Note: the PDK is modified. The flow below ran on IHP SG13G2 with a modified .lib file, in which the cells' delays, pin capacitances and power were randomly rescaled. The results are therefore not those of the original IHP SG13G2. The other PDK files (.lef, .gds, wire RC) are unchanged.

**src/rtl/csr_bank_param.sv**
```systemverilog
// csr_bank_param
//   CSR bank for the HDC core. Decodes the fixed CSR address map behind a
//   valid/ready request/response port. Holds the core mode bits, the N-level
//   loop control fields and the IM seeds. Buffers AM predictions for software,
//   which drains them by reading the predict register.
//
//   Build option CSR_PREDICT_FIFO_EN:
//     defined   - predictions go into a FIFO of PredictFifoDepth entries.
//     undefined - a single holding register. Each new prediction overwrites
//                 the held value, and predict_ready_o is tied high.
//
// Ports
//   clk_i, rst_ni                  clock; asynchronous active-low reset
//   csr_req_*                      request channel (addr, data, write, valid/ready)
//   csr_rsp_*                      response channel (data, valid/ready)
//   start_o, core_clr_o            one-cycle pulses to the core controller
//   busy_i                         core busy; blocks start and mode updates
//   seq_test_o, ima_cim_o          mode bits
//   loop_mode_o                    number of active loops
//   loop_jump_addr_o / loop_end_addr_o / loop_count_o
//                                  packed per-loop fields, loop 0 in the LSBs
//   cim_seed_o, im_base_seed_o     IM seeds
//   predict_i, predict_valid_i, predict_ready_o
//                                  AM prediction input
module csr_bank_param #(
  parameter int unsigned CsrDataWidth     = 32,
  parameter int unsigned CsrAddrWidth     = 32,
  parameter int unsigned NumLoops         = 3,
  parameter int unsigned LoopAddrWidth    = 8,
  parameter int unsigned PredictFifoDepth = 4
) (
  input  logic                              clk_i,
  input  logic                              rst_ni,
  input  logic [CsrAddrWidth-1:0]           csr_req_addr_i,
  input  logic [CsrDataWidth-1:0]           csr_req_data_i,
  input  logic                              csr_req_write_i,
  input  logic                              csr_req_valid_i,
  output logic                              csr_req_ready_o,
  output logic [CsrDataWidth-1:0]           csr_rsp_data_o,
  output logic                              csr_rsp_valid_o,
  input  logic                              csr_rsp_ready_i,
  output logic                              start_o,
  output logic                              core_clr_o,
  input  logic                              busy_i,
  output logic                              seq_test_o,
  output logic                              ima_cim_o,
  output logic [$clog2(NumLoops+1)-1:0]     loop_mode_o,
  output logic [NumLoops*LoopAddrWidth-1:0] loop_jump_addr_o,
  output logic [NumLoops*LoopAddrWidth-1:0] loop_end_addr_o,
  output logic [NumLoops*LoopAddrWidth-1:0] loop_count_o,
  output logic [CsrDataWidth-1:0]           cim_seed_o,
  output logic [CsrDataWidth-1:0]           im_base_seed_o,
  input  logic [CsrDataWidth-1:0]           predict_i,
  input  logic                              predict_valid_i,
  output logic                              predict_ready_o
);

  localparam int unsigned ModeW = $clog2(NumLoops + 1);
  localparam int unsigned LoopW = NumLoops * LoopAddrWidth;
  localparam int unsigned PtrW  = $clog2(PredictFifoDepth);
  localparam int unsigned CntW  = $clog2(PredictFifoDepth) + 1;

  typedef logic [CsrAddrWidth-1:0] addr_t;
  localparam addr_t AddrCore     = addr_t'(0);
  localparam addr_t AddrNumPred  = addr_t'(1);
  localparam addr_t AddrPredict  = addr_t'(2);
  localparam addr_t AddrLoopMode = addr_t'(9);
  localparam addr_t AddrJump     = addr_t'(10);
  localparam addr_t AddrEnd      = addr_t'(11);
  localparam addr_t AddrCount    = addr_t'(12);
  localparam addr_t AddrCimSeed  = addr_t'(13);
  localparam addr_t AddrImSeed   = addr_t'(14);

  logic                    rsp_valid;
  logic [CsrDataWidth-1:0] rsp_data;
  logic [CsrDataWidth-1:0] rdata;
  logic [CsrDataWidth-1:0] head;
  logic [CntW-1:0]         count;
  logic                    accept, wr, rd, flush, pop, push;

  // Only one request in flight: the port stalls while a response is pending.
  assign csr_req_ready_o = !rsp_valid;
  assign csr_rsp_valid_o = rsp_valid;
  assign csr_rsp_data_o  = rsp_data;

  assign accept = csr_req_valid_i && !rsp_valid;
  assign wr     = accept && csr_req_write_i;
  assign rd     = accept && !csr_req_write_i;
  assign flush  = wr && (csr_req_addr_i == AddrCore) && csr_req_data_i[4];
  assign pop    = rd && (csr_req_addr_i == AddrPredict) && (count != '0);
  assign push   = predict_valid_i && predict_ready_o;

  always_comb begin
    rdata = '0;
    case (csr_req_addr_i)
      AddrCore: begin
        rdata[1] = busy_i;
        rdata[2] = seq_test_o;
        rdata[3] = ima_cim_o;
      end
      AddrNumPred:  rdata = CsrDataWidth'(count);
      AddrPredict:  rdata = head;
      AddrLoopMode: rdata = CsrDataWidth'(loop_mode_o);
      AddrJump:     rdata[LoopW-1:0] = loop_jump_addr_o;
      AddrEnd:      rdata[LoopW-1:0] = loop_end_addr_o;
      AddrCount:    rdata[LoopW-1:0] = loop_count_o;
      AddrCimSeed:  rdata = cim_seed_o;
      AddrImSeed:   rdata = im_base_seed_o;
      default:      rdata = '0;
    endcase
  end

  always_ff @(posedge clk_i or negedge rst_ni) begin
    if (!rst_ni) begin
      rsp_valid <= 1'b0;
      rsp_data  <= '0;
    end else if (accept) begin
      rsp_valid <= 1'b1;
      rsp_data  <= csr_req_write_i ? '0 : rdata;
    end else if (csr_rsp_ready_i) begin
      rsp_valid <= 1'b0;
    end
  end

  always_ff @(posedge clk_i or negedge rst_ni) begin
    if (!rst_ni) begin
      start_o          <= 1'b0;
      core_clr_o       <= 1'b0;
      seq_test_o       <= 1'b0;
      ima_cim_o        <= 1'b0;
      loop_mode_o      <= '0;
      loop_jump_addr_o <= '0;
      loop_end_addr_o  <= '0;
      loop_count_o     <= '0;
      cim_seed_o       <= '0;
      im_base_seed_o   <= '0;
    end else begin
      // A start request while the core is busy is dropped, not deferred.
      start_o    <= wr && (csr_req_addr_i == AddrCore) && csr_req_data_i[0] && !busy_i;
      core_clr_o <= flush;
      if (wr) begin
        case (csr_req_addr_i)
          AddrCore: begin
            if (!busy_i) begin
              seq_test_o <= csr_req_data_i[2];
              ima_cim_o  <= csr_req_data_i[3];
            end
          end
          AddrLoopMode: begin
            if (csr_req_data_i > CsrDataWidth'(NumLoops)) loop_mode_o <= ModeW'(NumLoops);
            else                                          loop_mode_o <= csr_req_data_i[ModeW-1:0];
          end
          AddrJump:    loop_jump_addr_o <= csr_req_data_i[LoopW-1:0];
          AddrEnd:     loop_end_addr_o  <= csr_req_data_i[LoopW-1:0];
          AddrCount:   loop_count_o     <= csr_req_data_i[LoopW-1:0];
          AddrCimSeed: cim_seed_o       <= csr_req_data_i;
          AddrImSeed:  im_base_seed_o   <= csr_req_data_i;
          default: ;
        endcase
      end
    end
  end

`ifdef CSR_PREDICT_FIFO_EN
  logic [CsrDataWidth-1:0] mem [PredictFifoDepth];
  logic [PtrW-1:0]         rd_ptr, wr_ptr;

  assign head = (count != '0) ? mem[rd_ptr] : '0;
  // Ready comes only from the stored count: a full FIFO refuses a push even
  // when software pops in the same cycle.
  assign predict_ready_o = (count != CntW'(PredictFifoDepth));

  always_ff @(posedge clk_i or negedge rst_ni) begin
    if (!rst_ni) begin
      rd_ptr <= '0;
      wr_ptr <= '0;
      count  <= '0;
    end else if (flush) begin
      rd_ptr <= '0;
      wr_ptr <= '0;
      count  <= '0;
    end else begin
      if (push) wr_ptr <= wr_ptr + 1'b1;
      if (pop)  rd_ptr <= rd_ptr + 1'b1;
      case ({push, pop})
        2'b10:   count <= count + 1'b1;
        2'b01:   count <= count - 1'b1;
        default: ;
      endcase
    end
  end

  always_ff @(posedge clk_i) begin
    if (push && !flush) mem[wr_ptr] <= predict_i;
  end
`else
  logic [CsrDataWidth-1:0] held;

  // held is zeroed whenever the count drops to 0, so an empty read returns 0.
  assign head            = held;
  assign predict_ready_o = 1'b1;

  always_ff @(posedge clk_i or negedge rst_ni) begin
    if (!rst_ni) begin
      held  <= '0;
      count <= '0;
    end else if (flush) begin
      held  <= '0;
      count <= '0;
    end else if (push) begin
      held  <= predict_i;
      count <= CntW'(1);
    end else if (pop) begin
      held  <= '0;
      count <= '0;
    end
  end
`endif

endmodule

```
**config.mk**
```make
export PLATFORM = ihp-sg13g2
export DESIGN_NAME = csr_bank_param
export DESIGN_NICKNAME = d
export VERILOG_FILES = /design/src/rtl/csr_bank_param.sv
export SDC_FILE = /design/constraint.sdc
export NUM_CORES = 1
export LEC_CHECK = 0
export ABC_CLOCK_PERIOD_IN_PS = 1100
export BUFFER_PORTS_ARGS = -buffer_cell sg13g2_buf_2
export CORE_MARGIN = 20
export CORE_UTILIZATION = 45
export DETAILED_ROUTE_END_ITERATION = 7
export LIB_FILES = /design/modified/sg13g2_stdcell_typ_1p20V_25C.lib
export MAX_ROUTING_LAYER = Metal4
export PLACE_DENSITY = 0.71
export RECOVER_POWER = 100
export SYNTH_ARGS = -nofsm -noshare
export SYNTH_HDL_FRONTEND = slang
export SYNTH_SLANG_ARGS = --single-unit
```
**constraint.sdc**
```tcl
create_clock -name clk_i -period 1.1 [get_ports clk_i]
set_input_delay 0.33 -clock clk_i [delete_from_list [all_inputs] [get_ports clk_i]]
set_output_delay 0.33 -clock clk_i [all_outputs]
set_load 0.02 [all_outputs]
```
**ihp-sg13g2_excerpts/config.mk**
```make
# Excerpt of ihp-sg13g2/config.mk
# A value set with ?= is a default, which the design's own settings replace.
export DONT_USE_CELLS += \
sg13g2_lgcp_1 \
sg13g2_sighold \
sg13g2_slgcp_1 \
sg13g2_dfrbp_2
export IO_PLACER_V ?= Metal2
export IO_PLACER_H ?= Metal3
export CORE_MARGIN ?= 17.5
export PLACE_DENSITY ?= 0.65
export MIN_ROUTING_LAYER    ?= Metal2
export MAX_ROUTING_LAYER    ?= Metal5
```
**ihp-sg13g2_excerpts/tech.lef**
```lef
# Excerpt of ihp-sg13g2/lef/sg13g2_tech.lef
LAYER Metal1
  TYPE ROUTING ;
  DIRECTION HORIZONTAL ;
  PITCH 0.42 ;
  WIDTH 0.16 ;
END Metal1
LAYER Metal2
  TYPE ROUTING ;
  DIRECTION VERTICAL ;
  PITCH 0.48 ;
  WIDTH 0.20 ;
END Metal2
LAYER Metal3
  TYPE ROUTING ;
  DIRECTION HORIZONTAL ;
  PITCH 0.42 ;
  WIDTH 0.20 ;
END Metal3
LAYER Metal4
  TYPE ROUTING ;
  DIRECTION VERTICAL ;
  PITCH 0.48 ;
  WIDTH 0.20 ;
END Metal4
LAYER Metal5
  TYPE ROUTING ;
  DIRECTION HORIZONTAL ;
  PITCH 0.42 ;
  WIDTH 0.20 ;
END Metal5
# Excerpt of ihp-sg13g2/lef/sg13g2_stdcell.lef
SITE CoreSite
  CLASS CORE ;
  SIZE 0.48 BY 3.78 ;
END CoreSite
```
**ihp-sg13g2_excerpts/setRC.tcl**
```tcl
# Excerpt of ihp-sg13g2/setRC.tcl
# Resistance in kohm and capacitance in pF, per um of wire. Final timing uses extracted values instead.
set_layer_rc -layer Metal2 -resistance 2.53519E-03 -capacitance 1.69121E-04
set_layer_rc -layer Metal3 -resistance 1.54329E-03 -capacitance 1.82832E-04
set_layer_rc -layer Metal4 -resistance 6.31424E-04 -capacitance 1.66454E-04
set_layer_rc -layer Metal5 -resistance 6.84051E-04 -capacitance 8.57431E-05
set_wire_rc -signal -resistance 2.07259E-03 -capacitance 1.73072E-04
set_wire_rc -clock -resistance 2.48603E-03 -capacitance 1.44812E-04
```
**ihp-sg13g2_excerpts/modified/cells.lib**
```liberty
/* modified .lib (not the original values) */
/* Excerpt of the modified library that the flow read. Cells: for some kinds of gate, the type with
   the most instances after synthesis (run 1). Some cells of the worst setup path after layout (run
   1) are included. Delay tables are given for some arcs of that path, cut to the rows and columns
   near its slews and loads. Where several tables fit an arc's edges, the slowest sets its delay;
   tables that set no delay on this path are left out. The other tables are samples, cut to their
   first index points. Everything else is left out. */
/* /design/modified/sg13g2_stdcell_typ_1p20V_25C.lib (modified) */
library (sg13g2_stdcell_typ_1p20V_25C) {
  delay_model : table_lookup;
  capacitive_load_unit (1,pf);
  leakage_power_unit : "1pW";
  time_unit : "1ns";
  voltage_unit : "1V";
  input_threshold_pct_fall : 50;
  input_threshold_pct_rise : 50;
  nom_voltage : 1.2;
  output_threshold_pct_fall : 50;
  output_threshold_pct_rise : 50;
  slew_lower_threshold_pct_fall : 20;
  slew_lower_threshold_pct_rise : 20;
  slew_upper_threshold_pct_fall : 80;
  slew_upper_threshold_pct_rise : 80;
  power_lut_template (POWER_7x7ds1) {
    variable_1 : input_transition_time;
    variable_2 : total_output_net_capacitance;
  }
  lu_table_template (TIMING_DELAY_7x7ds1) {
    variable_1 : input_net_transition;
    variable_2 : total_output_net_capacitance;
  }
  power_lut_template (passive_POWER_7x1ds1) {
    variable_1 : input_transition_time;
  }
  cell (sg13g2_a22oi_1) {
    area : 10.8486;
    cell_leakage_power : 279.119;
    pin (Y) {
      direction : "output";
      function : "!((A1*A2)+(B1*B2))";
      max_capacitance : 0.3;
      timing () {
        related_pin : "A1";
        timing_sense : negative_unate;
        timing_type : combinational;
        cell_rise (TIMING_DELAY_7x7ds1) {
          index_1 ("0.0186, 0.0966, 0.174");
          index_2 ("0.001, 0.0234");
          values ( \
            "0.0313637, 0.107619", \
            "0.0475762, 0.126936", \
            "0.0572173, 0.143016" \
          );
        }
      }
    }
    pin (A1) {
      direction : "input";
      capacitance : 0.00288636;
    }
    pin (A2) {
      direction : "input";
      capacitance : 0.00287899;
    }
    pin (B1) {
      direction : "input";
      capacitance : 0.00282522;
    }
    pin (B2) {
      direction : "input";
      capacitance : 0.00280431;
    }
  }
  cell (sg13g2_and2_1) {
    area : 9.072;
    cell_leakage_power : 273.844;
    pin (X) {
      direction : "output";
      function : "(A*B)";
      max_capacitance : 0.3;
      internal_power () {
        related_pin : "B";
        rise_power (POWER_7x7ds1) {
          index_1 ("0.0186, 0.0966, 0.174");
          index_2 ("0.001, 0.0234, 0.039");
          values ( \
            "0.011681, 0.0122827, 0.0122862", \
            "0.0113125, 0.0118511, 0.0119951", \
            "0.0112454, 0.0116943, 0.0117463" \
          );
        }
      }
    }
    pin (A) {
      direction : "input";
      capacitance : 0.00216118;
    }
    pin (B) {
      direction : "input";
      capacitance : 0.0021557;
    }
  }
  cell (sg13g2_and2_2) {
    area : 10.8864;
    pin (X) {
      direction : "output";
      function : "(A*B)";
      max_capacitance : 0.6;
      timing () {
        related_pin : "B";
        timing_sense : positive_unate;
        timing_type : combinational;
        cell_rise (TIMING_DELAY_7x7ds1) {
          index_1 ("0.0186, 0.0966, 0.174");
          index_2 ("0.0468, 0.078");
          values ( \
            "0.141227, 0.179092", \
            "0.170734, 0.208645", \
            "0.193418, 0.231372" \
          );
        }
      }
    }
    pin (A) {
      direction : "input";
      capacitance : 0.00215784;
    }
    pin (B) {
      direction : "input";
      capacitance : 0.00217024;
    }
  }
  cell (sg13g2_buf_1) {
    area : 7.2576;
    cell_leakage_power : 208.499;
    pin (X) {
      direction : "output";
      function : "A";
      max_capacitance : 0.3;
    }
    pin (A) {
      direction : "input";
      capacitance : 0.00174281;
    }
  }
  cell (sg13g2_buf_2) {
    area : 9.072;
    pin (X) {
      direction : "output";
      function : "A";
      max_capacitance : 0.6;
      timing () {
        related_pin : "A";
        timing_sense : positive_unate;
        timing_type : combinational;
        cell_fall (TIMING_DELAY_7x7ds1) {
          index_1 ("0.0186, 0.0966, 0.174");
          index_2 ("0.001, 0.0468, 0.078");
          values ( \
            "0.0610477, 0.122568, 0.157706", \
            "0.0973287, 0.160149, 0.195372", \
            "0.121182, 0.185907, 0.221283" \
          );
        }
      }
    }
    pin (A) {
      direction : "input";
      capacitance : 0.00201683;
    }
  }
  cell (sg13g2_buf_8) {
    area : 23.5872;
    pin (X) {
      direction : "output";
      function : "A";
      max_capacitance : 2.4;
      timing () {
        related_pin : "A";
        timing_sense : positive_unate;
        timing_type : combinational;
        cell_rise (TIMING_DELAY_7x7ds1) {
          index_1 ("0.0966, 0.174");
          index_2 ("0.001, 0.1872");
          values ( \
            "0.0936785, 0.167695", \
            "0.118276, 0.194256" \
          );
        }
      }
    }
    pin (A) {
      direction : "input";
      capacitance : 0.00659565;
    }
  }
  cell (sg13g2_dfrbpq_1) {
    area : 48.9888;
    cell_leakage_power : 1112.92;
    pin (Q) {
      direction : "output";
      function : "IQ";
      max_capacitance : 0.3;
      timing () {
        related_pin : "CLK";
        timing_sense : non_unate;
        timing_type : rising_edge;
        cell_rise (TIMING_DELAY_7x7ds1) {
          index_1 ("0.0186, 0.0966");
          index_2 ("0.001, 0.0234");
          values ( \
            "0.118797, 0.168383", \
            "0.147351, 0.197374" \
          );
        }
      }
    }
    pin (CLK) {
      direction : "input";
      capacitance : 0.00202187;
      internal_power () {
        rise_power (passive_POWER_7x1ds1) {
          index_1 ("0.0186, 0.0966");
          values ( \
            "0.013919, 0.0134322" \
          );
        }
      }
    }
    pin (D) {
      direction : "input";
      capacitance : 0.00103632;
    }
    pin (RESET_B) {
      direction : "input";
      capacitance : 0.00371326;
    }
    ff (IQ,IQN) {
      clear : "RESET_B'";
      clocked_on : "CLK";
      next_state : "D";
    }
  }
  cell (sg13g2_inv_1) {
    area : 5.4432;
    cell_leakage_power : 110.886;
    pin (Y) {
      direction : "output";
      function : "!(A)";
      max_capacitance : 0.3;
      timing () {
        related_pin : "A";
        timing_sense : negative_unate;
        timing_type : combinational;
        cell_rise (TIMING_DELAY_7x7ds1) {
          index_1 ("0.0186, 0.0966");
          index_2 ("0.001, 0.0234");
          values ( \
            "0.0119275, 0.0492402", \
            "0.0231034, 0.0738798" \
          );
        }
      }
    }
    pin (A) {
      direction : "input";
      capacitance : 0.00212191;
    }
  }
  cell (sg13g2_mux2_1) {
    area : 18.144;
    cell_leakage_power : 339.948;
    pin (X) {
      direction : "output";
      function : "(!S*A0)+(S*A1)";
      max_capacitance : 0.3;
      timing () {
        related_pin : "S";
        timing_sense : negative_unate;
        timing_type : combinational;
        when : "(A0 * !A1)";
        cell_fall (TIMING_DELAY_7x7ds1) {
          index_1 ("0.0186, 0.0966, 0.174");
          index_2 ("0.001, 0.0234");
          values ( \
            "0.102569, 0.151466", \
            "0.127274, 0.176118", \
            "0.143017, 0.191773" \
          );
        }
      }
      internal_power () {
        related_pin : "S";
        rise_power (POWER_7x7ds1) {
          index_1 ("0.0186, 0.0966");
          index_2 ("0.001, 0.0234");
          values ( \
            "0.0132521, 0.0138078", \
            "0.0131187, 0.0136462" \
          );
        }
      }
    }
    pin (A0) {
      direction : "input";
      capacitance : 0.00247469;
    }
    pin (A1) {
      direction : "input";
      capacitance : 0.0025673;
    }
    pin (S) {
      direction : "input";
      capacitance : 0.00449478;
    }
  }
  cell (sg13g2_nand2_1) {
    area : 7.2576;
    cell_leakage_power : 131.618;
    pin (Y) {
      direction : "output";
      function : "!(A*B)";
      max_capacitance : 0.3;
    }
    pin (A) {
      direction : "input";
      capacitance : 0.00190471;
    }
    pin (B) {
      direction : "input";
      capacitance : 0.00196556;
    }
  }
  cell (sg13g2_nand4_1) {
    area : 10.8864;
    pin (Y) {
      direction : "output";
      function : "!(A*B*C*D)";
      max_capacitance : 0.3;
      timing () {
        related_pin : "C";
        timing_sense : negative_unate;
        timing_type : combinational;
        cell_fall (TIMING_DELAY_7x7ds1) {
          index_1 ("0.0186, 0.0966");
          index_2 ("0.001, 0.0234, 0.039");
          values ( \
            "0.0776059, 0.251972, 0.372029", \
            "0.102743, 0.28136, 0.401825" \
          );
        }
      }
    }
    pin (A) {
      direction : "input";
      capacitance : 0.00189488;
    }
    pin (B) {
      direction : "input";
      capacitance : 0.00198682;
    }
    pin (C) {
      direction : "input";
      capacitance : 0.00199919;
    }
    pin (D) {
      direction : "input";
      capacitance : 0.00197956;
    }
  }
  cell (sg13g2_nor2_1) {
    area : 7.2576;
    cell_leakage_power : 167.505;
    pin (Y) {
      direction : "output";
      function : "!(A+B)";
      max_capacitance : 0.3;
    }
    pin (A) {
      direction : "input";
      capacitance : 0.0026758;
    }
    pin (B) {
      direction : "input";
      capacitance : 0.00256877;
    }
  }
  cell (sg13g2_nor4_2) {
    area : 21.7728;
    pin (Y) {
      direction : "output";
      function : "!(A+B+C+D)";
      max_capacitance : 0.6;
      timing () {
        related_pin : "B";
        timing_sense : negative_unate;
        timing_type : combinational;
        cell_rise (TIMING_DELAY_7x7ds1) {
          index_1 ("0.0186, 0.0966");
          index_2 ("0.001, 0.0468");
          values ( \
            "0.0606491, 0.217289", \
            "0.07511, 0.232508" \
          );
        }
      }
      timing () {
        related_pin : "D";
        timing_sense : negative_unate;
        timing_type : combinational;
        cell_rise (TIMING_DELAY_7x7ds1) {
          index_1 ("0.0186, 0.0966, 0.174");
          index_2 ("0.001, 0.0468, 0.078");
          values ( \
            "0.0354916, 0.193751, 0.299036", \
            "0.0493262, 0.208353, 0.314045", \
            "0.0595137, 0.223917, 0.329506" \
          );
        }
      }
    }
    pin (A) {
      direction : "input";
      capacitance : 0.00506781;
    }
    pin (B) {
      direction : "input";
      capacitance : 0.0050311;
    }
    pin (C) {
      direction : "input";
      capacitance : 0.00499141;
    }
    pin (D) {
      direction : "input";
      capacitance : 0.00486989;
    }
  }
  cell (sg13g2_o21ai_1) {
    area : 9.072;
    cell_leakage_power : 178.562;
    pin (Y) {
      direction : "output";
      function : "!((A1+A2)*B1)";
      max_capacitance : 0.3;
      timing () {
        related_pin : "A1";
        timing_sense : negative_unate;
        timing_type : combinational;
        cell_rise (TIMING_DELAY_7x7ds1) {
          index_1 ("0.0186, 0.0966, 0.174");
          index_2 ("0.001, 0.0234");
          values ( \
            "0.0481259, 0.161011", \
            "0.0686508, 0.184343", \
            "0.0819965, 0.204311" \
          );
        }
      }
    }
    pin (A1) {
      direction : "input";
      capacitance : 0.00286582;
    }
    pin (A2) {
      direction : "input";
      capacitance : 0.00283951;
    }
    pin (B1) {
      direction : "input";
      capacitance : 0.00272819;
    }
  }
  cell (sg13g2_or4_2) {
    area : 16.3296;
    cell_leakage_power : 311.256;
    pin (X) {
      direction : "output";
      function : "(A+B+C+D)";
      max_capacitance : 0.6;
      timing () {
        related_pin : "A";
        timing_sense : positive_unate;
        timing_type : combinational;
        cell_rise (TIMING_DELAY_7x7ds1) {
          index_1 ("0.0186, 0.0966");
          index_2 ("0.001, 0.0468, 0.078");
          values ( \
            "0.0652805, 0.128803, 0.166062", \
            "0.103403, 0.167136, 0.204364" \
          );
        }
      }
    }
    pin (A) {
      direction : "input";
      capacitance : 0.00187458;
    }
    pin (B) {
      direction : "input";
      capacitance : 0.00182144;
    }
    pin (C) {
      direction : "input";
      capacitance : 0.00179835;
    }
    pin (D) {
      direction : "input";
      capacitance : 0.00173598;
    }
  }
  cell (sg13g2_tiehi) {
    area : 7.2576;
    cell_leakage_power : 85.3572;
    pin (L_HI) {
      direction : "output";
      function : "1";
    }
  }
}
```
(results with the modified .lib)
## Word-level counts from Yosys, hierarchy flattened

Cells that the tools add are included.

| cells by class | value |
|---|---|
| magnitude comparators | 1 |
| equality and inequality tests | 8 |
| bitwise gates (word level) | 1 |
| reduce and logical (&&, ||, !) cells | 23 |
| muxes and demuxes | 14 |

Operators by type and width:

| kind | number |
|---|---|
| 32-bit by 4-bit == test with 1-bit output, second input constant | 6 |
| 32-bit 2-to-1 mux | 4 |
| 20-bit one-hot mux with 6 select lines | 1 |
| 32-bit by 1-bit == test with 1-bit output, second input constant | 1 |
| 32-bit by 2-bit == test with 1-bit output, second input constant | 1 |
| 32-bit by 2-bit > comparator with 1-bit output, second input constant | 1 |
| 32-bit logical NOT | 1 |
| 3-bit one-hot mux with 9 select lines | 1 |
| 8-bit one-hot mux with 3 select lines | 1 |
| 2-bit AND reduction | 6 |
| 1-bit logical AND | 9 |
| 3-bit 2-to-1 mux | 3 |
| 1-bit one-hot mux with 8 select lines | 1 |
| 3-bit nonzero test | 2 |
| 1-bit logical NOT | 3 |
| 3-bit AND reduction | 1 |
| 1-bit 2-to-1 mux | 2 |
| 2-bit 2-to-1 mux | 1 |
| 2-bit nonzero test | 1 |
| 1-bit NOT | 1 |

| storage, ports and cells | value |
|---|---|
| word-level logic and storage cells | 61 |
| flip-flop bits (word level) | 210 |

## Logic depth before layout (Yosys ltp)

Gate-level depths: netlist (run 1).

| depth | value |
|---|---|
| depth in word-level cells | 8 |
| gate-level depth with buffers | 9 |
| gate-level depth less buffers | 5 |

## Worst setup path after synthesis (run 1)

OpenSTA, ideal clock, no wires.

| timing | value |
|---|---|
| path kind | input -> register |
| start | input port csr_req_addr_i[3] |
| end | register loop_count_o[3] |
| data arrival time | 1.068 ns |
| cell stages on the path | 9 |
| setup time | 0.090 ns |
| required time | 1.010 ns |
| setup slack | -0.058 ns |
| buffers on the path | 5 |
| cells stage by stage | buf_4 > and2_1 > buf_4 > and2_1 > buf_2 > and2_1 > buf_8 > buf_16 > mux2_1 |

| between the ends | value |
|---|---|
| cells in the longest elaborated chain, start to end | 2 |

RTL lines:

| item | RTL line | RTL |
|---|---|---|
| from (decl) | 34 | `input logic [CsrAddrWidth-1:0] csr_req_addr_i,` |
| 32-bit by 4-bit == test with 1-bit output | 142 | `case (csr_req_addr_i)` |
| 2-bit AND reduction (no line) | n/a |  |
| to (signal assigned) | 155 | `AddrCount: loop_count_o <= csr_req_data_i[LoopW-1:0];` |
| to (decl) | 50 | `output logic [NumLoops*LoopAddrWidth-1:0] loop_count_o,` |

No other way between the ends.
A chain may end at the register's enable or synchronous reset.

## Worst setup path after layout (run 1)

| timing | value |
|---|---|
| start | input port csr_req_addr_i[24] |
| end | register cim_seed_o[25] |

| between the ends | value |
|---|---|
| cells in the longest elaborated chain, start to end | 2 |

RTL lines:

| item | RTL line | RTL |
|---|---|---|
| 32-bit by 4-bit == test with 1-bit output | 142 |  |
| 2-bit AND reduction (no line) | n/a |  |
| to (signal assigned) | 156 | `AddrCimSeed: cim_seed_o <= csr_req_data_i;` |
| to (decl) | 51 | `output logic [CsrDataWidth-1:0] cim_seed_o,` |

No other way between the ends.

## Use of the excerpt's cells after synthesis (run 1)

Cells by type:

| library cell | number | area of all instances (um^2) |
|---|---|---|
| dfrbpq_1 | 208 | 10189.7 |
| mux2_1 | 158 | 2866.8 |
| nor2_1 | 56 | 406.4 |
| and2_1 | 53 | 480.8 |
| buf_1 | 48 | 348.4 |
| a22oi_1 | 36 | 390.5 |
| o21ai_1 | 33 | 299.4 |
| nand2_1 | 31 | 225.0 |
| buf_2 | 18 | 163.3 |
| buf_8 | 5 | 117.9 |
| nor4_2 | 5 | 108.9 |
| inv_1 | 5 | 27.2 |
| nand4_1 | 4 | 43.5 |
| or4_2 | 1 | 16.3 |
| tiehi | 1 | 7.3 |
| types not in the excerpt (17) | 164 | 2324.2 |
| total | 826 | 18015.6 |

## Slew, load and delay along the final worst setup path (run 1)

Extracted parasitics: loads include the wires, and delays are computed at the effective capacitance, not at the whole load.

| launch | value |
|---|---|
| path kind | input -> register |
| arrival at the input port | 0.3300 ns |

Arc by arc:

| library cell | pins | transitions | wire delay to the input (ns) | slew at the input (ns) | load capacitance (pF) | cell delay (ns) | arrival at the output (ns) |
|---|---|---|---|---|---|---|---|
| buf_2 | A->X | fall->fall | 0.0000 | 0.0001 | 0.0059 | 0.0590 | 0.3891 |
| nor4_2 | B->Y | fall->rise | 0.0000 | 0.0218 | 0.0053 | 0.0760 | 0.4651 |
| nand4_1 | C->Y | rise->fall | 0.0000 | 0.0603 | 0.0068 | 0.1367 | 0.6018 |
| buf_2 | A->X | fall->fall | 0.0001 | 0.1102 | 0.0156 | 0.1216 | 0.7235 |
| nor4_2 | D->Y | fall->rise | 0.0002 | 0.0383 | 0.0295 | 0.1371 | 0.8608 |
| and2_2 | B->X | rise->rise | 0.0009 | 0.1687 | 0.0701 | 0.2199 | 1.0816 |
| buf_8 | A->X | rise->rise | 0.0007 | 0.1314 | 0.0482 | 0.1235 | 1.2058 |
| mux2_1 | S->X | rise->fall | 0.0004 | 0.0403 | 0.0052 | 0.1187 | 1.3250 |

| end of the path | value |
|---|---|
| data arrival time | 1.3250 ns |
| required time | 1.2812 ns |
| setup slack | -0.0439 ns |

(results with the modified .lib)
==> metrics.yaml, run 1 <==
nNetsFinal: 1339
placed_cells: 1196
clk_latency_ns: 0.27
synthesis.nets: 929
cp_max_fo: 7
boundaryPins: 280
die_height_um: 240.1
hp-class: "in -> reg"
yosysWarnings: 1
grt_max_degree: 9
wl_per_cell_um: 39.78
ant_nets: 0
seq_area_frac_synth: 0.5656
avgSynthCellArea_um2: 21.81
setup_viol: 139
slew_viol_final: 0
max_cap_violations: 0
grt_pass1_wl_mm: 70.28
synth_top_area_frac: 0.5656
drtIter0Drc: 414
muxShareOfSynthArea: 0.1636
synthXorXnorAreaFrac: 0
cts_max_path_buffers: 3
gp_congestion: 0.7255
instances_no_fill: 1236
leakagePower_nw: 1904
diodes: 0
cts_max_level: 2
min_period_ns: 1.144
worst_slack_ns: -0.04387
worst_slew_pin_slew_ns: 0.2933
yosysMostFrequentCell: "dfrbpq_1"
arrival_ns: 1.33
synth_ff_type: "dfrbpq_1"
multi_input_area_um2: 6510
violations: "negative setup slack"
worstSetupStartpointType: "input port"
ys_ff_latch: 208
cts.sinks: 208
vias_per_cell: 6.342
path_class: "in -> reg"
finalPower_mw: 21.20
worst-endpoint-required_ns: 1.28
start_util: 0.4590
cellPowerDensity_nw_per_um2: 936.8
core_area_um2: 39250
end_kind: "flop"
min_period_over_period: 1.040
netlist_area_um2: 18020
synthTopCellsByArea: "dfrbpq_1 57%, mux2_1 16%, buf_16 3.0%"
fin_area_um2: 22630
drive_above_1_share: 0.1796
synthTopCellsByCount: "208 x dfrbpq_1, 158 x mux2_1, 56 x nor2_1"
ys_types: 32
tap_cells: 0
dpl_cell_area_um2: 20700
numPortBuffers: 278
route.detailed.drc: 0
yosys.area_share.simple: 0.1175
max_freq_ghz: 0.8742
grt_usage: 0.1517
path_clk_slew_ns: 0.02
register_area_um2: 10190
firstDrtPassIters: 5
rows: 52
hpwl_mm: 39.96
status: "finished, violations left"
chipWidth_um: 240.1
fillCellCount: 2079
hold_violations: 0
routed-via-count: 7839
rsz0062_at_grt: "yes"
synth_top_cell_by_area: "dfrbpq_1"
grt.overflow.total: 0
synth_comb_area_leader: "multiplexers"
fin_skew_ns: 0.006746
cts_made_buffers: 31
ir_worst_vdd_mv: 11.90
cts_root_buffer: "buf_8"
antenna_found_initial: 0
grt_pass1_vias: 8395
tritoncts: "built"
syn_inst: 826
drt_wl_total_mm: 49.16
drv_fanout: 0
slew_headroom: 0.8830
synth_compound_area_frac: 0.07898
die_area_um2: 57650
syn_to_final_growth_pct: 25.63
-- per-stage QoR --
step / setup TNS (ns) / hold slack, ns / util / setup slack [ns]
final: -2.913 / 0.1838 / 0.5767 / -0.04387
after global routing: -11.78 / 0.1593 / 0.5767 / -0.1029
after CTS: -6.307 / 0.1631 / 0.5778 / -0.07020
after detailed placement: -74.67 / 0.2033 / 0.5274 / -0.4564
after global placement: -69.79 / 0.2000 / 0.5274 / -0.4106
after floorplan: -3.097 / 0.1938 / - / -0.02908
-- power breakdown --
group / internal (mW) / switching [mW]
clock: 5.53 / 1.76
combinational: 0.423 / 0.423
sequential: 13.0 / 0.0346
total: 19.0 / 2.22
-- worst max-delay path: stages --
cell and delay, ns:
buf_2 0.06, nor4_2 0.08, nand4_1 0.14, buf_2 0.12
nor4_2 0.14, and2_2 0.22, buf_8 0.12, mux2_1 0.12
-- area by class of cell --
| class | instances | area share |
|---|---|---|
| sequential | 208 | 0.4502 |
| multi-input combinational | 520 | 0.2876 |
| timing repair buffer | 469 | 0.1994 |
| clock buffer | 33 | 0.06132 |
| inverter | 5 | 0.001202 |
| tie | 1 | 0.0003206 |
-- state kept, by name, indices dropped and copies added, names as in the netlist --
| signal | flops |
|---|---|
| cim_seed_o | 32 |
| csr_rsp_data_o | 32 |
| head | 32 |
| im_base_seed_o | 32 |
| loop_count_o | 24 |
| loop_end_addr_o | 24 |
| loop_jump_addr_o | 24 |
| loop_mode_o | 2 |
| core_clr_o | 1 |
| count | 1 |
| csr_rsp_valid_o | 1 |
| ima_cim_o | 1 |
| seq_test_o | 1 |
| start_o | 1 |
-- placed cells by master, fill, tap and decap left out, types with 5 or more instances in the layout --
master,instances
dfrbpq_1,208
and2_1,47
inv_1,5
nand2b_1,5
a22oi_1,36
buf_16,35
a21oi_1,33
o21ai_1,33
nor4_1,13
buf_8,42
nand2_1,31
a221oi_1,29
and3_1,24
buf_1,300
nor2_1,56
and2_2,6
buf_2,123
nor2b_1,22
nor4_2,5
mux2_1,158
-- repair_timing --
item,4_1_cts,5_1_grt
gates resized for setup,74,28
setup buffers,3,7
hold endpoints to repair,0,0
hold buffers,0,0
endpoints found under the setup margin,189,198
pin swaps,9,39
-- logic make-up after synthesis --
group,count (synthesis)
AND/OR/NAND/NOR,226
flip-flops,208
multiplexers,162
AO/OA/AOI/OAI,132
buffers and inverters,97
other,1
-- routing by layer --
metal | track usage | routed length [um] | up-vias
Metal1 | - | - | 3925
Metal2 | 0.2536 | 24270 | 3719
Metal3 | 0.1867 | 23350 | 195
Metal4 | 0.005276 | 1541 | 0
Metal5 | - | 0 | -
-- final timing paths --
path / start / end / slack, ns / cells after the start
worst max-delay path: csr_req_addr_i[24] / cim_seed_o[25] / -0.04 / 8
worst max register to register: csr_rsp_valid_o / cim_seed_o[25] / 0.10 / 6
worst min register to register: head[6] / head[6] / 0.21 / 2
max in group asynchronous: rst_ni / cim_seed_o[24] / 0.10 / 4
worst min-delay path: csr_rsp_ready_i / csr_rsp_valid_o / 0.18 / 2
min in group asynchronous: rst_ni / im_base_seed_o[6] / 0.57 / 2
Power figures use the tool's default switching activity.
==> inputs of run 2 (changes only) <==
--- a/config.mk
+++ b/config.mk
@@ -5,14 +5,14 @@
 export SDC_FILE = /design/constraint.sdc
 export NUM_CORES = 1
 export LEC_CHECK = 0
-export ABC_CLOCK_PERIOD_IN_PS = 1100
+export ABC_CLOCK_PERIOD_IN_PS = 1500
 export BUFFER_PORTS_ARGS = -buffer_cell sg13g2_buf_2
 export CORE_MARGIN = 20
 export CORE_UTILIZATION = 45
 export DETAILED_ROUTE_END_ITERATION = 7
 export LIB_FILES = /design/modified/sg13g2_stdcell_typ_1p20V_25C.lib
 export MAX_ROUTING_LAYER = Metal4
-export PLACE_DENSITY = 0.71
+export PLACE_DENSITY = 0.78
 export RECOVER_POWER = 100
 export SYNTH_ARGS = -nofsm -noshare
 export SYNTH_HDL_FRONTEND = slang
==> constraint.sdc (replaced) <==
create_clock -name clk_i -period 1.5 [get_ports clk_i]
set_input_delay 0.45 -clock clk_i [delete_from_list [all_inputs] [get_ports clk_i]]
set_output_delay 0.45 -clock clk_i [all_outputs]
set_load 0.02 [all_outputs]
(results with the modified .lib)
==> metrics.yaml, run 2 (synthesis results as in run 1) <==
slew_headroom: 0.8708
crit_top_cell: "buf_1"
cellPowerDensity_nw_per_um2: 722.8
wl_per_cell_um: 40.33
drtIter0Drc: 522
final.setup.tns_ns: 0
clk_latency_ns: 0.28
grt.overflow.total: 0
rows: 52
hp-class: "reg -> reg"
cts_made_buffers: 31
slew_viol_final: 0
min_period_ns: 1.386
drt_wl_total_mm: 48.48
tritoncts: "built"
hold_buffers: 0
fillCellCount: 2178
most-common-layout-cells: "310 x buf_1, 208 x dfrbpq_1, 158 x mux2_1, 125 x buf_2, 56 x nor2_1"
drive_above_1_share: 0.1406
chipWidth_um: 240.1
nNetsFinal: 1305
worst_slack_ns: 0.1136
routed-via-count: 7801
min_period_over_period: 0.9243
metal2_length_mm: 23.92
core_area_um2: 39250
die_area_um2: 57650
ir_worst_vdd_mv: 8.671
whs_ns: 0.2079
utilization: 0.5471
max_cap_violations: 0
ant_nets: 0
critPathMaxStageDelay_ns: 0.19
start_util: 0.4590
cts.sinks: 208
path_clk_slew_ns: 0.02
path_class: "in -> reg"
register_area_um2: 10190
fin_skew_ns: 0.007424
hold_violations: 0
boundaryPins: 280
final_common_cell: "buf_1"
grt_max_degree: 9
cp_cell_sequence: "buf_1 > nor4_1 > nand4_1 > buf_1 > buf_1 > nor3_1 > nand3b_1 > buf_1 > buf_2 > o21ai_1"
drv_fanout: 0
vias_per_cell: 6.490
route.detailed.drc: 0
cts_max_level: 2
cts_root_buffer: "buf_8"
syn_to_final_growth_pct: 19.18
worstSetupStartpointType: "input port"
status: "complete, no violations"
die_height_um: 240.1
grt_pass1_vias: 8093
max_freq_ghz: 0.7213
leakagePower_nw: 1939
cts_max_path_buffers: 3
arrival_ns: 1.56
worst_slew_pin_slew_ns: 0.3240
end_kind: "flop"
numPortBuffers: 278
post-place-ws_ns: -0.1492
gp_congestion: 0.7553
rrSetupSlack_ns: 0.39
post-cts-setup-buffer-count: 0
diodes: 0
dr_wl_metal3_mm: 22.38
grt_usage: 0.1505
setup_viol: 0
grt_pass1_wl_mm: 69.42
slowest_stage: "buf_1"
firstDrtPassIters: 4
antenna_found_initial: 0
hpwl_mm: 39.49
metal4_wirelength_mm: 2.174
worst-endpoint-required_ns: 1.68
cp_max_fo: 6
finalPower_mw: 15.52
cts_resized: 0
multi_input_area_um2: 6477
rsz0062_at_grt: "no"
tap_cells: 0
## run 2: cell types whose count changed in the layout (fill, tap and decap cells not counted)
cell / before / now
and2_2: 6 / 0
buf_8: 42 / 5
nor4_2: 5 / 4
nor3_1: 1 / 2
nor3_2: 2 / 1
and2_1: 47 / 53
buf_1: 300 / 310
buf_16: 35 / 28
nor2b_2: 1 / 0
buf_4: 2 / 0
nor4_1: 13 / 14
buf_2: 123 / 125
nor2b_1: 22 / 23
## run 2: report_power, final
part / switching (mW) / internal, mW
Combinational: 0.301 / 0.261
Clock: 1.32 / 4.06
Sequential: 0.0265 / 9.55
Total: 1.65 / 13.9
## run 2: area by class of cell
cell class / count / share of cell area
tie: 1 / 0.0003380
multi-input combinational: 520 / 0.3016
timing repair buffer: 435 / 0.1576
sequential: 208 / 0.4745
clock buffer: 33 / 0.06464
inverter: 5 / 0.001267
## run 2: path summary, 6_finish.rpt
check / startpoint / end / cells after the start
max in group asynchronous: rst_ni / cim_seed_o[27] / 4
min in group asynchronous: rst_ni / csr_rsp_data_o[4] / 2
max: csr_req_addr_i[27] / csr_rsp_data_o[28] / 10
min: head[20] / head[20] / 2
min reg2reg: head[20] / head[20] / 2
max reg2reg: csr_rsp_valid_o / loop_jump_addr_o[6] / 6
## run 2: worst max-delay path: cells and delay by family
kind	cells	cell delay, ns
buffers and inverters	5	0.61
AOI/OAI and AO/OA	1	0.08
and+or+nand+nor	4	0.42
## run 2: stage by stage
step	area (um2)	cells
finish	21470	1202
global route	21470	1202
CTS	21860	1202
detailed placement	20470	1169
global placement	20470	1169
floorplan	18020	826
## run 2: routing by layer
layer,vias to the layer above,GRT usage,part of all wire
Metal2,3685,0.2588,0.49
Metal3,267,0.1787,0.46
Metal1,3849,-,-
Metal5,-,-,0
Metal4,0,0.006181,0.045
==> inputs of run 3 (changes only) <==
--- a/config.mk
+++ b/config.mk
@@ -6,13 +6,13 @@
 export NUM_CORES = 1
 export LEC_CHECK = 0
 export ABC_CLOCK_PERIOD_IN_PS = 1500
-export BUFFER_PORTS_ARGS = -buffer_cell sg13g2_buf_2
 export CORE_MARGIN = 20
 export CORE_UTILIZATION = 45
 export DETAILED_ROUTE_END_ITERATION = 7
+export DONT_BUFFER_PORTS = 1
 export LIB_FILES = /design/modified/sg13g2_stdcell_typ_1p20V_25C.lib
 export MAX_ROUTING_LAYER = Metal4
-export PLACE_DENSITY = 0.78
+export PLACE_DENSITY = 0.7
 export RECOVER_POWER = 100
 export SYNTH_ARGS = -nofsm -noshare
 export SYNTH_HDL_FRONTEND = slang
(results with the modified .lib)
==> metrics.yaml, run 3 (synthesis results as in run 1) <==
status: "complete, no violations"
setup_viol: 0
path_clk_slew_ns: 0.02
cts_root_buffer: "buf_8"
rrSetupSlack_ns: 0.30
slew_viol_final: 0
seqPwrFrac: 0.630
fin_skew_ns: 0.005221
hold_violations: 0
clk_latency_ns: 0.28
min_period_ns: 1.402
final_common_cell: "dfrbpq_1"
diodes: 0
drtIter0Drc: 438
core_area_um2: 39250
slew_headroom: 0.8879
hold_end: "head[24]"
swShare: 0.09634
utilization: 0.4792
tap_cells: 0
worstSetupStartpointType: "input port"
fillCellCount: 2184
routed-via-count: 6564
ff2ff_path_depth: 6
cts_max_level: 2
cts_made_buffers: 31
end_kind: "flop"
rsz0062_at_grt: "no"
min_path_cells: 2
ant_nets: 0
cts_resized: 0
slowest_stage: "and2_1"
grt_usage: 0.1411
cp_cell_sequence: "nor4_1 > nand4_1 > buf_1 > nor4_2 > and2_1 > buf_2 > mux2_1"
max_cap_violations: 0
rows: 52
numPortBuffers: 0
drive_above_1_share: 0.07077
drt_wl_total_mm: 45.93
start_util: 0.4590
finalPower_mw: 15.22
cts_max_path_buffers: 3
grt_pass1_vias: 6793
gp_congestion: 0.7754
post-cts-setup-buffer-count: 0
die_area_um2: 57650
grt_pass1_wl_mm: 63.95
cp_max_fo: 8
drv_fanout: 0
cellPowerDensity_nw_per_um2: 808.9
whs_ns: 0.2069
reg2reg_from: "csr_rsp_valid_o"
vias_per_cell: 7.615
chipWidth_um: 240.1
power_frac_comb: 0.018
leakagePower_nw: 2152
hp-class: "reg -> reg"
syn_to_final_growth_pct: 4.401
wl_per_cell_um: 53.28
hold_start: "head[24]"
path_class: "in -> reg"
register_area_um2: 10190
multi_input_area_um2: 6477
hpwl_mm: 35.59
cp_num_buf_inv: 2
die_height_um: 240.1
power.internal_mw: 13.75
metal4_usage: 0.001357
worst_slew_pin_slew_ns: 0.2811
cts.sinks: 208
reg2reg_to: "cim_seed_o[8]"
fin_area_um2: 18810
hold_buffers: 0
min_period_over_period: 0.9348
grt_max_degree: 209
antenna_found_initial: 0
crit_cells: 7
critPathMaxStageDelay_ns: 0.25
dpl_cell_area_um2: 17470
ir_worst_vdd_mv: 9.909
grt_util_metal2: 0.2381
grt.overflow.total: 0
p_sw_mw: 1.466
nNetsFinal: 965
p_clk_frac: 0.352
tritoncts: "built"
arrival_ns: 1.59
most-common-layout-cells: "208 x dfrbpq_1, 158 x mux2_1, 78 x buf_1, 56 x nor2_1, 53 x and2_1"
boundaryPins: 280
firstDrtPassIters: 5
max_freq_ghz: 0.7132
worst-endpoint-required_ns: 1.68
route.detailed.drc: 0
crit_family: "simple AND/OR/NAND/NOR gates"
gr-usage-metal3: 0.1746
grt-busiest-layer: "Metal2"
-- run 3: changes by cell type in the layout (fill, tap and decap cells not counted), sizes merged --
cell	delta
buf	-340
-- run 3: power groups by stage --
stage / logic (mW) / registers, mW / clock network, mW
6_report: 0.270 / 9.58 / 5.36
5_1_grt: 0.294 / 9.58 / 5.56
4_1_cts: 0.270 / 9.58 / 5.38
3_5_place_dp: 0.269 / 9.66 / 0
3_3_place_gp: 0.265 / 9.65 / 0
2_1_floorplan: 0.252 / 9.65 / 0
-- run 3: layout make-up --
type / count / share of cell area
sequential: 208 / 0.5417
multi-input combinational: 520 / 0.3444
clock buffer: 33 / 0.07379
timing repair buffer: 95 / 0.03829
inverter: 5 / 0.001447
tie: 1 / 0.0003858
-- run 3: worst max-delay path by stage --
stage | endpoint | slack (ns) | startpoint
finish | cim_seed_o[8] | 0.1 | csr_req_addr_i[29]
global route | cim_seed_o[9] | 0.02 | csr_req_addr_i[29]
CTS | cim_seed_o[8] | 0.12 | csr_req_addr_i[27]
detailed placement | cim_seed_o[6] | -0.18 | csr_req_addr_i[27]
global placement | cim_seed_o[28] | -0.15 | csr_req_addr_i[29]
floorplan | loop_count_o[3] | 0.22 | csr_req_addr_i[3]
-- run 3: per-stage QoR --
stage / setup WS (ns) / setup TNS, ns / instances
4_1_cts: 0.1166 / 0 / 862
3_3_place_gp: -0.1534 / -12.04 / 829
6_report: 0.09779 / 0 / 862
3_5_place_dp: -0.1789 / -14.30 / 829
5_1_grt: 0.02168 / 0 / 862
2_1_floorplan: 0.2222 / 0 / 826
-- run 3: metal layers --
| metal | up-vias | part of all wire | wire length, um |
|---|---|---|---|
| Metal1 | 3157 | - | - |
| Metal4 | 0 | 0.023 | 1074 |
| Metal3 | 159 | 0.48 | 22100 |
| Metal2 | 3248 | 0.50 | 22760 |
| Metal5 | - | 0 | 0 |
-- run 3: worst min-delay path, stage by stage, from the launching register on --
cell and delay [ns]:
dfrbpq_1 0.13, a21oi_1 0.04, nor2_1 0.01
